### config.mk
export PLATFORM = ihp-sg13g2
export DESIGN_NAME = spi_master
export DESIGN_NICKNAME = d
export VERILOG_FILES = /design/src/rtl/spi_master.sv
export SDC_FILE = /design/constraint.sdc
export NUM_CORES = 1
export LEC_CHECK = 0
export ABC_AREA = 1
export BUFFER_PORTS_ARGS = -buffer_cell sg13g2_buf_4
export CORE_UTILIZATION = 56
export DETAILED_ROUTE_END_ITERATION = 8
export MAX_ROUTING_LAYER = Metal4
export PLACE_DENSITY = 0.8
export SETUP_SLACK_MARGIN = 0.05
export SYNTH_ARGS = -nofsm -noshare
export SYNTH_HDL_FRONTEND = slang
export SYNTH_SLANG_ARGS = --single-unit
### constraint.sdc
create_clock -name clk -period 1.35 [get_ports clk]
set_clock_uncertainty 0.1 [all_clocks]
set_input_delay 0.135 -clock clk [delete_from_list [all_inputs] [get_ports clk]]
set_output_delay 0.135 -clock clk [all_outputs]
set_load 0.01 [all_outputs]
### src/rtl/spi_master.sv
// SPI master: configurable word width and sck divider, MSB first.
// Ports: clk, rst_n (sync, active-low), start, tx_data, busy, done,
// rx_data, sck, ena (active-low select), dout, din.
// Optional macro SPI_MASTER_MODE_SEL_EN adds cpol/cpha mode inputs;
// without it the core is fixed to mode 0.
module spi_master #(
  parameter int DATA_W  = 8,
  parameter int CLK_DIV = 4
) (
  input  logic              clk,
  input  logic              rst_n,
  input  logic              start,
  input  logic [DATA_W-1:0] tx_data,
`ifdef SPI_MASTER_MODE_SEL_EN
  input  logic              cpol,
  input  logic              cpha,
`endif
  output logic              busy,
  output logic              done,
  output logic [DATA_W-1:0] rx_data,
  output logic              sck,
  output logic              ena,
  output logic              dout,
  input  logic              din
);

  localparam int BW = (DATA_W > 1) ? $clog2(DATA_W) : 1;
  localparam logic [7:0] DIV_LAST = 8'(CLK_DIV - 1);
  localparam logic [BW-1:0] BIT_LAST = BW'(DATA_W - 1);

  typedef enum logic [1:0] {
    IDLE,
    LEAD,
    XFER,
    TRAIL
  } state_t;

  logic cpol_in;
  logic cpha_in;

`ifdef SPI_MASTER_MODE_SEL_EN
  assign cpol_in = cpol;
  assign cpha_in = cpha;
`else
  assign cpol_in = 1'b0;
  assign cpha_in = 1'b0;
`endif

  state_t            state, state_n;
  logic [7:0]        div, div_n;
  logic [BW-1:0]     bit_cnt, bit_n;
  logic              half, half_n;
  logic              fin, fin_n;
  logic [DATA_W-1:0] sh, sh_n;
  logic              pol, pol_n;
  logic              pha, pha_n;
  logic              sck_n, ena_n, dout_n;
  logic              busy_n, done_n;
  logic [DATA_W-1:0] rx_n;
  logic              tick;
  logic              do_tog;
  logic              samp;

  assign tick = (div == DIV_LAST);

  always_ff @(posedge clk) begin
    if (!rst_n) begin
      state   <= IDLE;
      div     <= '0;
      bit_cnt <= '0;
      half    <= 1'b0;
      fin     <= 1'b0;
      sh      <= '0;
      pol     <= cpol_in;
      pha     <= cpha_in;
      sck     <= cpol_in;
      ena     <= 1'b1;
      dout    <= 1'b0;
      busy    <= 1'b0;
      done    <= 1'b0;
      rx_data <= '0;
    end else begin
      state   <= state_n;
      div     <= div_n;
      bit_cnt <= bit_n;
      half    <= half_n;
      fin     <= fin_n;
      sh      <= sh_n;
      pol     <= pol_n;
      pha     <= pha_n;
      sck     <= sck_n;
      ena     <= ena_n;
      dout    <= dout_n;
      busy    <= busy_n;
      done    <= done_n;
      rx_data <= rx_n;
    end
  end

  always_comb begin
    state_n = state;
    div_n   = div;
    bit_n   = bit_cnt;
    half_n  = half;
    fin_n   = fin;
    sh_n    = sh;
    pol_n   = pol;
    pha_n   = pha;
    sck_n   = sck;
    ena_n   = ena;
    dout_n  = dout;
    busy_n  = busy;
    done_n  = 1'b0;
    rx_n    = rx_data;
    do_tog  = 1'b0;
    samp    = 1'b0;

    unique case (state)
      IDLE: begin
        ena_n  = 1'b1;
        busy_n = 1'b0;
        dout_n = 1'b0;
        sck_n  = cpol_in;
        div_n  = '0;
        bit_n  = '0;
        half_n = 1'b0;
        fin_n  = 1'b0;
        if (start) begin
          sh_n    = tx_data;
          pol_n   = cpol_in;
          pha_n   = cpha_in;
          ena_n   = 1'b0;
          busy_n  = 1'b1;
          dout_n  = cpha_in ? 1'b0 : tx_data[DATA_W-1];
          state_n = LEAD;
        end
      end
      LEAD: begin
        div_n = div + 8'd1;
        if (tick) begin
          div_n   = '0;
          do_tog  = 1'b1;
          state_n = XFER;
        end
      end
      XFER: begin
        div_n = div + 8'd1;
        if (tick) begin
          div_n = '0;
          if (fin) begin
            state_n = TRAIL;
          end else begin
            do_tog = 1'b1;
          end
        end
      end
      TRAIL: begin
        div_n = div + 8'd1;
        if (tick) begin
          div_n   = '0;
          ena_n   = 1'b1;
          dout_n  = 1'b0;
          busy_n  = 1'b0;
          done_n  = 1'b1;
          rx_n    = sh;
          state_n = IDLE;
        end
      end
      default: state_n = IDLE;
    endcase

    // half=0 marks an odd (leading) toggle, half=1 an even one.
    if (do_tog) begin
      sck_n = ~sck;
      samp  = pha ? half : ~half;
      if (samp) begin
        sh_n = {sh[DATA_W-2:0], din};
      end
      if (pha && !half) begin
        dout_n = sh[DATA_W-1];
      end
      if (!pha && half && (bit_cnt != BIT_LAST)) begin
        dout_n = sh[DATA_W-1];
      end
      if (!half) begin
        half_n = 1'b1;
      end else begin
        half_n = 1'b0;
        if (bit_cnt == BIT_LAST) begin
          fin_n = 1'b1;
        end else begin
          bit_n = bit_cnt + 1'b1;
        end
      end
    end
  end

endmodule

**Word level (Yosys, flattened, before mapping)**

Index checks and enable logic that the tools add are counted.
W data, S select, Z words.

- Register bits: 36
- Output and inout bits: 13
- Word-level logic and storage cells: 74

- Add/sub/neg operators: 2
- Eq/ne operators: 11
- Mux-type cells: 39
- Bitwise operators: 1
- Reduce and logical (&&, ||, !) cells: 9

Operators with widths:

| cell | count |
|---|---|
| $mux W8 | 5 |
| $mux W1 | 19 |
| $pmux W8 S2 | 1 |
| $mux W3 | 4 |
| $mux W2 | 5 |
| $ne A2 B2 Y1 const B | 5 |
| $add A8 B1 Y8 const B | 1 |
| $eq A8 B2 Y1 const B | 1 |
| $pmux W1 S2 | 4 |
| $pmux W2 S4 | 1 |
| $reduce_and A2 Y1 | 3 |
| $reduce_and A5 Y1 | 1 |
| $eq A2 B2 Y1 const B | 2 |
| $reduce_bool A2 Y1 | 2 |
| $add A3 B1 Y3 const B | 1 |
| $eq A3 B3 Y1 const B | 1 |
| $ne A3 B3 Y1 const B | 1 |
| $reduce_or A3 Y1 | 1 |
| $eq A2 B1 Y1 const B | 1 |
| $logic_not A2 Y1 | 1 |
| $logic_and A1 B1 Y1 | 1 |
| $not A1 Y1 | 1 |

**Longest topological paths before layout**

Gate-level depths: netlist of run 1.

- Depth in word-level cells: 5
- Depth in mapped cells: 10
- Mapped depth without buffers: 9

**Worst setup path before layout of run 1**

No wires, ideal clock.

- Path type: register to register
- Start point: register div[0]
- End point: register sh[4]
- Arrival time: 0.872 ns
- Slack: 0.253 ns
- Stages on the path, launching flop included: 11
- Path buffers: 2
- Clock period less this slack: 1.097 ns
- Path through: dfrbpq_1 nand2_2 inv_2 nand2_2 nor2_2 nand3_1 buf_2 buf_4 nor2b_2 nor2b_1 a21oi_2

- Longest elaborated chain between the ends: 4
- Elaborated cells on any way between the ends: 5
- Classes of those cells: eq/ne: 1; mux: 4

RTL lines:

| item | line | source |
|---|---|---|
| start, declared | 50 | `logic [7:0] div, div_n;` |
| start signal, assigned | 84 | `div <= div_n;` |
| $eq A8 B2 Y1 * | 64 | `assign tick = (div == DIV_LAST);` |
| $mux W1, on equally long branches | 148, 140 |  |
| $pmux W1 S2 * | 118 | `unique case (state)` |
| $mux W8 * | 173 | `if (do_tog) begin` |
| end signal, assigned | 88 | `sh <= sh_n;` |
| end, declared | 54 | `logic [DATA_W-1:0] sh, sh_n;` |

Every way passes the cells marked *; elsewhere a longest branch is shown, timed or not.
A chain may end at the register's enable or synchronous reset.

**Final worst setup path of run 1**

- Start point: register div[0]
- End point: register rx_data[1]

- Longest elaborated chain between the ends: 2

RTL lines:

| item | line | source |
|---|---|---|
| $eq A8 B2 Y1 | 64 |  |
| $reduce_and A2 Y1 (no line) | -- |  |
| end signal, assigned | 96 | `rx_data <= rx_n;` |
| end, declared | 20 | `output logic [DATA_W-1:0] rx_data,` |

No other way between the ends.

==> results of run 1 <==
[layer usage]
layer   vias up  wire (um)
Metal1      813          -
Metal2      606       2620
Metal3       29       2150
Metal4        0        150
Metal5        -          0
[how the worst max path moves through the flow]
stage | startpoint | to | slack [ns] | depth (start not counted)
after detailed placement | div[0] | dout | 0.12 | 10
after floorplan | div[0] | sh[4] | 0.25 | 10
after global routing | div[0] | rx_data[1] | 0.03 | 9
final | div[0] | rx_data[1] | 0.15 | 9
after CTS | div[0] | bit_cnt[1] | 0.11 | 9
after global placement | div[1] | bit_cnt[1] | 0.14 | 9
[power breakdown]
| group | internal, mW | switching, mW |
|---|---|---|
| sequential | 1.47 | 0.0117 |
| combinational | 0.0502 | 0.0574 |
| clock | 0.253 | 0.244 |
[critical path: stages, from the launching register on]
cell and delay, ns:
dfrbpq_2 0.19, nand2_2 0.06, inv_2 0.05, nand2_2 0.05, nor2_2 0.14, nand3_1 0.17, nor2_2 0.11, buf_2 0.10
nand2_1 0.05, o21ai_1 0.04
[synth_stat cells (2+ instances only)]
cell,n,share of area
buf_1,2,0.0047
o21ai_1,11,0.032
nor2_2,3,0.010
nor2_1,18,0.042
dfrbpq_1,36,0.57
a21oi_1,16,0.047
nor3_1,7,0.020
nand2_2,2,0.0070
nand4_1,2,0.0070
nor2b_1,19,0.055
inv_1,21,0.037
nand2_1,36,0.084
nand3_1,19,0.055
nand2b_1,3,0.0087
[state kept, by name (all words and copies together) (netlist names)]
signal	count
bit_cnt	3
busy	1
div	8
done	1
dout	1
ena	1
fin	1
half	1
rx_data	8
sck	1
sh	8
state	2
[per-stage QoR]
stage,cells,util
floorplan,237,-
global placement,269,0.710
detailed placement,269,0.710
CTS,283,0.742
global route,289,0.758
finish,289,0.758
[cell families after synthesis]
kind of cell | synth area share
and+or+nand+nor | 0.297
DFF | 0.566
AOI/OAI and AO/OA | 0.0833
buffers and inverters | 0.0513
other | 0.00233
[what timing repair did]
action | in CTS | in global routing
resized for setup | 0 | 13
setup endpoints to repair | 0 | 18
hold endpoints to repair | 3 | 0
hold buffers | 1 | 0
setup buffers | 0 | 6
[area by class of cell]
type,instances,area [sq um],share of cell area
flip-flops and latches,36,1770,0.439
multi-input cells,139,1200,0.298
repair buffers,43,523,0.130
tie cells,36,261,0.0649
clock buffers,9,131,0.0324
inverters,22,122,0.0302
clock inverters,4,21.8,0.00541
==> results.md, run 1 <==
- Vias in the first global route: 1,448
- Cell area after placement: roughly 3800 sq um
- Number of synthesized register bits: 36
- FILL cells: between 200 and 250
- Initial antenna violation count: 0
- Tap cell count: 0
- DIE HEIGHT: 110 um
- GRT busiest layer: Metal2
- CP startpoint kind: flip-flop
- Final Hold Viols: 0
- Pre-antenna DRT Iters: 4
- IO Port Bufs: 24
- Largest net degree at the start of global routing: 9
- Most common cell after layout, fill and taps aside: tiehi
- Seq/Total Area, Yosys: 0.566
- Run status: finished clean
- Period utilisation layout: 0.889
- P&R area growth vs syn: 29.2%
- Final setup TNS: 0 ns
- Crit. End Element: flip-flop
- Most frequent cells in the layout: tiehi (36), nand2_1 (33), dfrbpq_1 (33), buf_4 (33), inv_1 (25)
- Overall Power: approximately 2.1 mW
- WP data required: 1.33 ns
- Max Cap Viol: 0
- Post-route setup slack: 0.150 ns
- Crit Path Max Fanout: 7
- Gr ovfl total: 0
- Die footprint: 12,000 sq um
- CTS root buffer: buf_4
- Layout Nets: 299
- Metal2 Use GR: 0.155
- Synth Area per Inst: 15.4 sq um
- Residual DRC count: 0
- Vias per inst: 5.01
- Final HPWL DP: 3760 um
- Fmax achieved: 833 MHz
- Maximum vdd drop: 2.34 mV
- DRT iter0 DRCs: between 100 and 150
- Metal3 Resource Use GR: 0.0957
- Hold_sp: tx_data[3]
- Post-synthesis cell type count: 21
- Mapped cell area: between 3000 and 4000 sq um
- Via count: 1,448
- Final count of negative-setup-slack endpoints: 0
- Final wirelength: between 4000 and 5000 um
- Hold WC Path Type: in -> reg
- Hold Path End: sh[3]
- Setup CP Type: reg -> reg
- Clock Latency Late Sink: 0.22 ns
- RD Place Congestion: 0.607
- Slew headroom: 0.929
- # clock sinks: 36
- Fraction of layout cells with a size suffix above 1: 0.190
- Reg-to-Reg End: rx_data[1]
- Reg clk slew, reported paths: approximately 0.040 ns
- Syn Inst Count: 202
- Top_reg_cell synth: dfrbpq_1
- # IOs: 25
- Reg2reg start: div[0]
- # rows: 19
- Fin crit period: 1.20 ns
- Max-fanout violation count: 0
- PwrDens: 517 nW/um^2
- Reg-to-reg setup timing slack: around 0.15 ns
- Hold path cells: 4
- H-tree depth: 3
- Post-route antenna net violation count: 0
- Max Slew Vio Count: 0
- TritonCTS clock tree: done
- CP arrival: 1.18 ns
- Core region area: 5310 sq um
- Final hold slack: 0.0851 ns
- Static Leak: 100 nW
- Cell area after layout: between 4000 and 5000 sq um
- YS warnings: 1
- Wire per inst: approximately 17 um
- Die width: ~110 um
- Slew @ Worst Pin: between 0.15 and 0.2 ns
- First-pass GRT wire length: 8110 um
- R2r worst-path depth: 9
- Starting Density: 0.587
- Antenna cells: 0
- RSZ-0062 raised after global routing: yes
- Pre-CTS setup slack: 0.123 ns
- Maximum root-to-sink buffer count: 2
- Total CTS buffers: 9
- Global Route Usage Sum: 0.0848
- GR Metal4 Demand/Resource: 0
(Power assumes the default switching activity.)
==> run 2, diff against run 1 <==
CAP_MARGIN = 40   (was unset)
CORE_UTILIZATION = 55   (was 56)
PLACE_DENSITY = 0.79   (was 0.8)
==> results.md, run 2 (synthesis results as in run 1) <==
- Placed cell count: 268 (-0.37%)
- Total CTS buffers: 9 (unchanged)
- WL Metal4: 181 um (+21%)
- Most frequent cells in the layout: dfrbpq_1 (36), tiehi (36), nand2_1 (34), buf_4 (33), inv_1 (25)
- Sequential share of power: 0.710 (about the same)
- Via count: 1,404 (-3.0%)
- CP startpoint kind: flip-flop
- Metal3 wire len: 2120 um (-1.5%)
- First-pass GRT wire length: 8340 um (+2.7%)
- Post-route antenna net violation count: 0 (unchanged)
- Gr ovfl total: 0 (unchanged)
- WP data required: 1.35 ns (+0.02 ns)
- P_sw: 0.314 mW (+0.24%)
- DIE HEIGHT: 110 um (+0.62%)
- IO Port Bufs: 24 (unchanged)
- Reg clk slew, reported paths: 0.04 ns (about the same)
- Final Util: 0.738 (-0.0202)
- Global Route Usage Sum: 0.0871 (+0.00235)
- Residual DRC count: 0 (unchanged)
- Period utilisation layout: 0.883 (-0.00580)
- Die width: 110 um (+0.62%)
- Setup CP Type: reg -> reg
- Post-route setup slack: 0.158 ns (+0.00783 ns)
- Slew headroom: 0.930 (about the same)
- # IOs: 25 (unchanged)
- Final hold slack: 0.0448 ns (-0.0403 ns)
- Antenna cells: 0 (unchanged)
- Crit. End Element: flip-flop
- Fmax achieved: 839 MHz (+0.66%)
- Final HPWL DP: 3790 um (+0.88%)
- Static Leak: 106 nW (+6.1%)
- PwrDens: 524 nW/um^2 (+1.3%)
- CTS root buffer: buf_4
- Cell area after layout: 3970 sq um (-1.4%)
- Largest net degree at the start of global routing: 9 (unchanged)
- # clock sinks: 36 (unchanged)
- Crit-path slowest cell: dfrbpq_1
- Run status: finished clean
- Starting Density: 0.579 (-0.00752)
- # rows: 19 (unchanged)
- Final Hold Viols: 0 (unchanged)
- H-tree depth: 3 (unchanged)
- Largest registers: div: 8 flops, rx_data: 8 flops, sh: 8 flops
- Max Slew Vio Count: 0 (unchanged)
- RD Place Congestion: 0.603 (-0.61%)
- Switching Share: 0.151 (+0.000466)
- Vias in the first global route: 1,452 (+0.28%)
- Max Cap Viol: 0 (unchanged)
- RSZ-0062 raised after global routing: no
- WL Metal2: 2700 um (+3.2%)
- Clock Latency Late Sink: 0.22 ns (about the same)
- Wire per inst: 17.7 um (+3.8%)
- Hold WC Path Type: in -> reg
- Internal power: 1.77 mW (-0.13%)
- Comb power frac: 0.051 (about the same)
- Slew @ Worst Pin: 0.176 ns (-0.00113 ns)
- Max-fanout violation count: 0 (unchanged)
- Cell area after placement: 3780 sq um (+0.19%)
- CP arrival: 1.19 ns (about the same)
- Initial antenna violation count: 0 (unchanged)
- Final std cells w/o fill: 283 (-2.1%)
- Final wirelength: 5010 um (+1.7%)
- Pre-antenna DRT Iters: 4 (unchanged)
- Critical path cell sequence: nand2_2 -> inv_2 -> nand2_2 -> nor2_2 -> buf_2 -> nand4_1 -> a21oi_1 -> nor2_2
- Final count of negative-setup-slack endpoints: 0 (unchanged)
- Fin crit period: 1.19 ns (-0.00783 ns)
- Fraction of layout cells with a size suffix above 1: 0.173 (-0.0172)
- Maximum vdd drop: 3.23 mV (+38%)
- Die footprint: 12,200 sq um (+1.2%)
- Core region area: 5380 sq um (+1.3%)
- P&R area growth vs syn: 27.4%
- Layout Nets: 293 (-2.0%)
- DRT iter0 DRCs: 44 (-56%)
- CP max stage delay: 0.20 ns (about the same)
- Final setup TNS: 0 ns (unchanged)
- TritonCTS clock tree: done
- Clock share of power: 0.239 (about the same)
- Pre-CTS setup slack: 0.143 ns (+0.0206 ns)
- Crit Path Max Fanout: 6 (-1)
- Maximum root-to-sink buffer count: 2 (unchanged)
- Vias per inst: 4.96 (-0.98%)
- Tap cell count: 0 (unchanged)
- Overall Power: 2.08 mW (about the same)
## run 2: cell count changes in the layout (fill, tap and decap cells not counted)
cell,previous run,this run
dfrbpq_1,33,36
dfrbpq_2,3,0
nand2_1,33,34
buf_2,6,4
nand2_2,5,4
buf_1,11,7
## run 2: repair_timing
action,in CTS,in global routing
setup buffers,0,1
gates resized for setup,0,6
setup endpoints to repair,0,8
hold buffers,1,0
endpoints found under the hold margin,4,0
## run 2: worst max-delay path, delay by kind of cell, from the launching register on
kind	cells	cell delay, ns
AOI/OAI and AO/OA	1	0.15
buffers and inverters	2	0.18
DFF	1	0.20
and+or+nand+nor	5	0.43
## run 2: final cells by class
class	count	area, sq um
Clock inverter	4	21.8
Fill cell	259	1410
Clock buffer	9	131
Sequential cell	36	1760
Tie cell	36	261
Timing Repair Buffer	37	475
Inverter	22	122
Multi-Input combinational cell	139	1200
## run 2: power groups by stage
| stage | sequential (mW) | combinational [mW] | clock (mW) |
|---|---|---|---|
| after floorplan | 1.49 | 0.0596 | 0 |
| after global placement | 1.49 | 0.101 | 0 |
| after detailed placement | 1.49 | 0.102 | 0 |
| after CTS | 1.48 | 0.104 | 0.511 |
| after global routing | 1.48 | 0.118 | 0.562 |
| final | 1.48 | 0.106 | 0.498 |
## run 2: layer usage
metal	track usage	part of all wire
Metal5	-	0
Metal4	0	0.036
Metal3	0.0919	0.42
Metal2	0.168	0.54
## run 2: final timing paths
kind / start / to / slack, ns / depth (start not counted)
max: div[0] / bit_cnt[0] / 0.16 / 8
min: start / busy / 0.04 / 3
max reg2reg: div[0] / bit_cnt[0] / 0.16 / 8
min reg2reg: div[0] / div[0] / 0.18 / 1
==> run 3, diff against run 2 <==
PLACE_DENSITY = 0.86   (was 0.79)
==> results.md, run 3 (synthesis results as in run 1) <==
- Run status: finished clean
- Hold_sp: start
- PwrDens: 526 nW/um^2 (+0.36%)
- First-pass GRT wire length: 8360 um (+0.26%)
- Crit Path Max Fanout: 7 (+1)
- Wire per inst: 17.7 um (+0.15%)
- Layout Nets: 294 (+0.34%)
- Vias per inst: 5.04 (+1.6%)
- Reg2reg start: div[0]
- # rows: 19 (unchanged)
- CP startpoint kind: flip-flop
- Period utilisation layout: 0.895 (+0.0116)
- Tap cell count: 0 (unchanged)
- RSZ-0062 raised after global routing: yes
- RD Place Congestion: 0.620 (+2.8%)
- Fmax achieved: 828 MHz (-1.3%)
- Reg clk slew, reported paths: 0.04 ns (about the same)
- Maximum root-to-sink buffer count: 2 (unchanged)
- Initial antenna violation count: 0 (unchanged)
- P&R area growth vs syn: 27.0%
- CTS root buffer: buf_4
- WL Metal4: 112 um (-38%)
- FILL cells: 258 (-0.39%)
- Slew headroom: 0.933 (+0.00286)
- Max Slew Vio Count: 0 (unchanged)
- Reg-to-reg setup timing slack: 0.14 ns (-0.02 ns)
- Maximum vdd drop: 5.10 mV (+58%)
- Register area: 1760 sq um (unchanged)
- Metal3 Resource Use GR: 0.0919 (unchanged)
- Post-route antenna net violation count: 0 (unchanged)
- Hold Path End: busy
- GRT busiest layer: Metal2
- CP arrival: 1.21 ns (+0.02 ns)
- Starting Density: 0.579 (unchanged)
- Final Hold Viols: 0 (unchanged)
- Global Route Usage Sum: 0.0871 (unchanged)
- Metal3 wire len: 2210 um (+4.1%)
- IO Port Bufs: 24 (unchanged)
- Final count of negative-setup-slack endpoints: 0 (unchanged)
- Antenna cells: 0 (unchanged)
- Final wirelength: 5030 um (+0.50%)
- Die width: 110 um (unchanged)
- Most frequent CP cell: nand2_2
- Max Cap Viol: 0 (unchanged)
- Bufs and invs on worst path: 3 (+1)
- Crit. End Element: flip-flop
- Residual DRC count: 0 (unchanged)
- CP max stage delay: 0.21 ns (about the same)
- Final setup TNS: 0 ns (unchanged)
- Hold WC Path Type: in -> reg
- Core region area: 5380 sq um (unchanged)
- Cell area after layout: 3960 sq um (-0.37%)
- WL Metal2: 2710 um (+0.33%)
- Die footprint: 12,200 sq um (unchanged)
- # clock sinks: 36 (unchanged)
- Max-fanout violation count: 0 (unchanged)
- Fraction of layout cells with a size suffix above 1: 0.162 (-0.0112)
- R2r worst-path depth: 9 (+1)
- Gr ovfl total: 0 (unchanged)
- Final HPWL DP: 3920 um (+3.3%)
- Pre-antenna DRT Iters: 4 (unchanged)
- Reg-to-Reg End: bit_cnt[0]
- Clock Latency Late Sink: 0.22 ns (about the same)
- Fin crit period: 1.21 ns (+0.0156 ns)
- Static Leak: 107 nW (+0.46%)
- DIE HEIGHT: 110 um (unchanged)
- Largest net degree at the start of global routing: 9 (unchanged)
- Most frequent cells in the layout: dfrbpq_1 (36), tiehi (36), nand2_1 (34), buf_4 (33), inv_1 (25)
- Metal2 Use GR: 0.168 (unchanged)
- Via count: 1,432 (+2.0%)
- Worst path top cell family by delay: simple AND/OR/NAND/NOR gates
- Cell area after placement: 3760 sq um (-0.48%)
- # IOs: 25 (unchanged)
- WP data required: 1.35 ns (about the same)
- Crit-path slowest cell: dfrbpq_1
- Slew @ Worst Pin: 0.169 ns (-0.00718 ns)
- DRT iter0 DRCs: 95 (+120%)
- H-tree depth: 3 (unchanged)
- Setup CP Type: reg -> reg
- Critical path cell sequence: nand2_2 -> inv_2 -> nand2_2 -> nor2_2 -> buf_2 -> nand4_1 -> buf_1 -> a21oi_1 -> nor2_1
- Area of the multi-input gates: 1190 sq um (-0.30%)
- GR Metal4 Demand/Resource: 0 (unchanged)
- TritonCTS clock tree: done
- Vias in the first global route: 1,471 (+1.3%)
- Total CTS buffers: 9 (unchanged)
- Hold path cells: 3 (unchanged)
- Largest registers: div: 8 flops, rx_data: 8 flops, sh: 8 flops
## run 3: changes by cell type in the layout (fill, tap and decap cells not counted)
cell	previous run	this run
buf_1	7	10
buf_2	4	3
buf_8	1	0
nor2_1	17	18
nor2_2	4	3
## run 3: final cells by class
class	count	area share
Timing Repair Buffer	38	0.117
Multi-Input combinational cell	139	0.301
Tie cell	36	0.0661
Clock inverter	4	0.00550
Inverter	22	0.0307
Clock buffer	9	0.0330
Sequential cell	36	0.446
## run 3: routing by layer
metal / part of all wire / vias up
Metal1: - / 803
Metal2: 0.54 / 606
Metal3: 0.44 / 23
Metal4: 0.022 / 0
Metal5: 0 / -
## run 3: tightest hold or removal path, delay by kind of cell
kind,cells,cell delay (ns)
compound gates,1,0.07
simple gates,1,0.06
buf+inv,1,0.06
## run 3: power breakdown
group / switching [mW] / internal [mW] / total (mW)
Clock: 0.243 / 0.253 / 0.496
Sequential: 0.0124 / 1.47 / 1.48
Combinational: 0.0581 / 0.0486 / 0.107
Total: 0.314 / 1.77 / 2.08
## run 3: worst max-delay path by stage
stage	end	start	slack (ns)	cells after the start
final	bit_cnt[0]	div[0]	0.14	9
after global routing	dout	div[0]	0.04	10
after CTS	dout	div[0]	0.08	10
after detailed placement	bit_cnt[1]	div[0]	0.11	9
after global placement	bit_cnt[1]	div[0]	0.12	9
after floorplan	sh[4]	div[0]	0.25	10
## run 3: metrics by stage
stage | power [mW] | setup WS (ns) | instances | util | hold WS (ns)
4_1_cts | 2.09 | 0.0752 | 282 | 0.730 | 0.0427
6_report | 2.08 | 0.142 | 284 | 0.735 | 0.0519
2_1_floorplan | 1.55 | 0.253 | 237 | - | 0.104
3_3_place_gp | 1.59 | 0.124 | 268 | 0.699 | 0.176
5_1_grt | 2.15 | 0.0418 | 284 | 0.735 | 0.0461
3_5_place_dp | 1.60 | 0.107 | 268 | 0.699 | 0.175
## run 3: repair_timing
item,CTS,global route
hold endpoints to repair,4,0
hold buffers,1,0
setup buffers,0,2
resized for setup,0,5
setup endpoints to repair,0,20
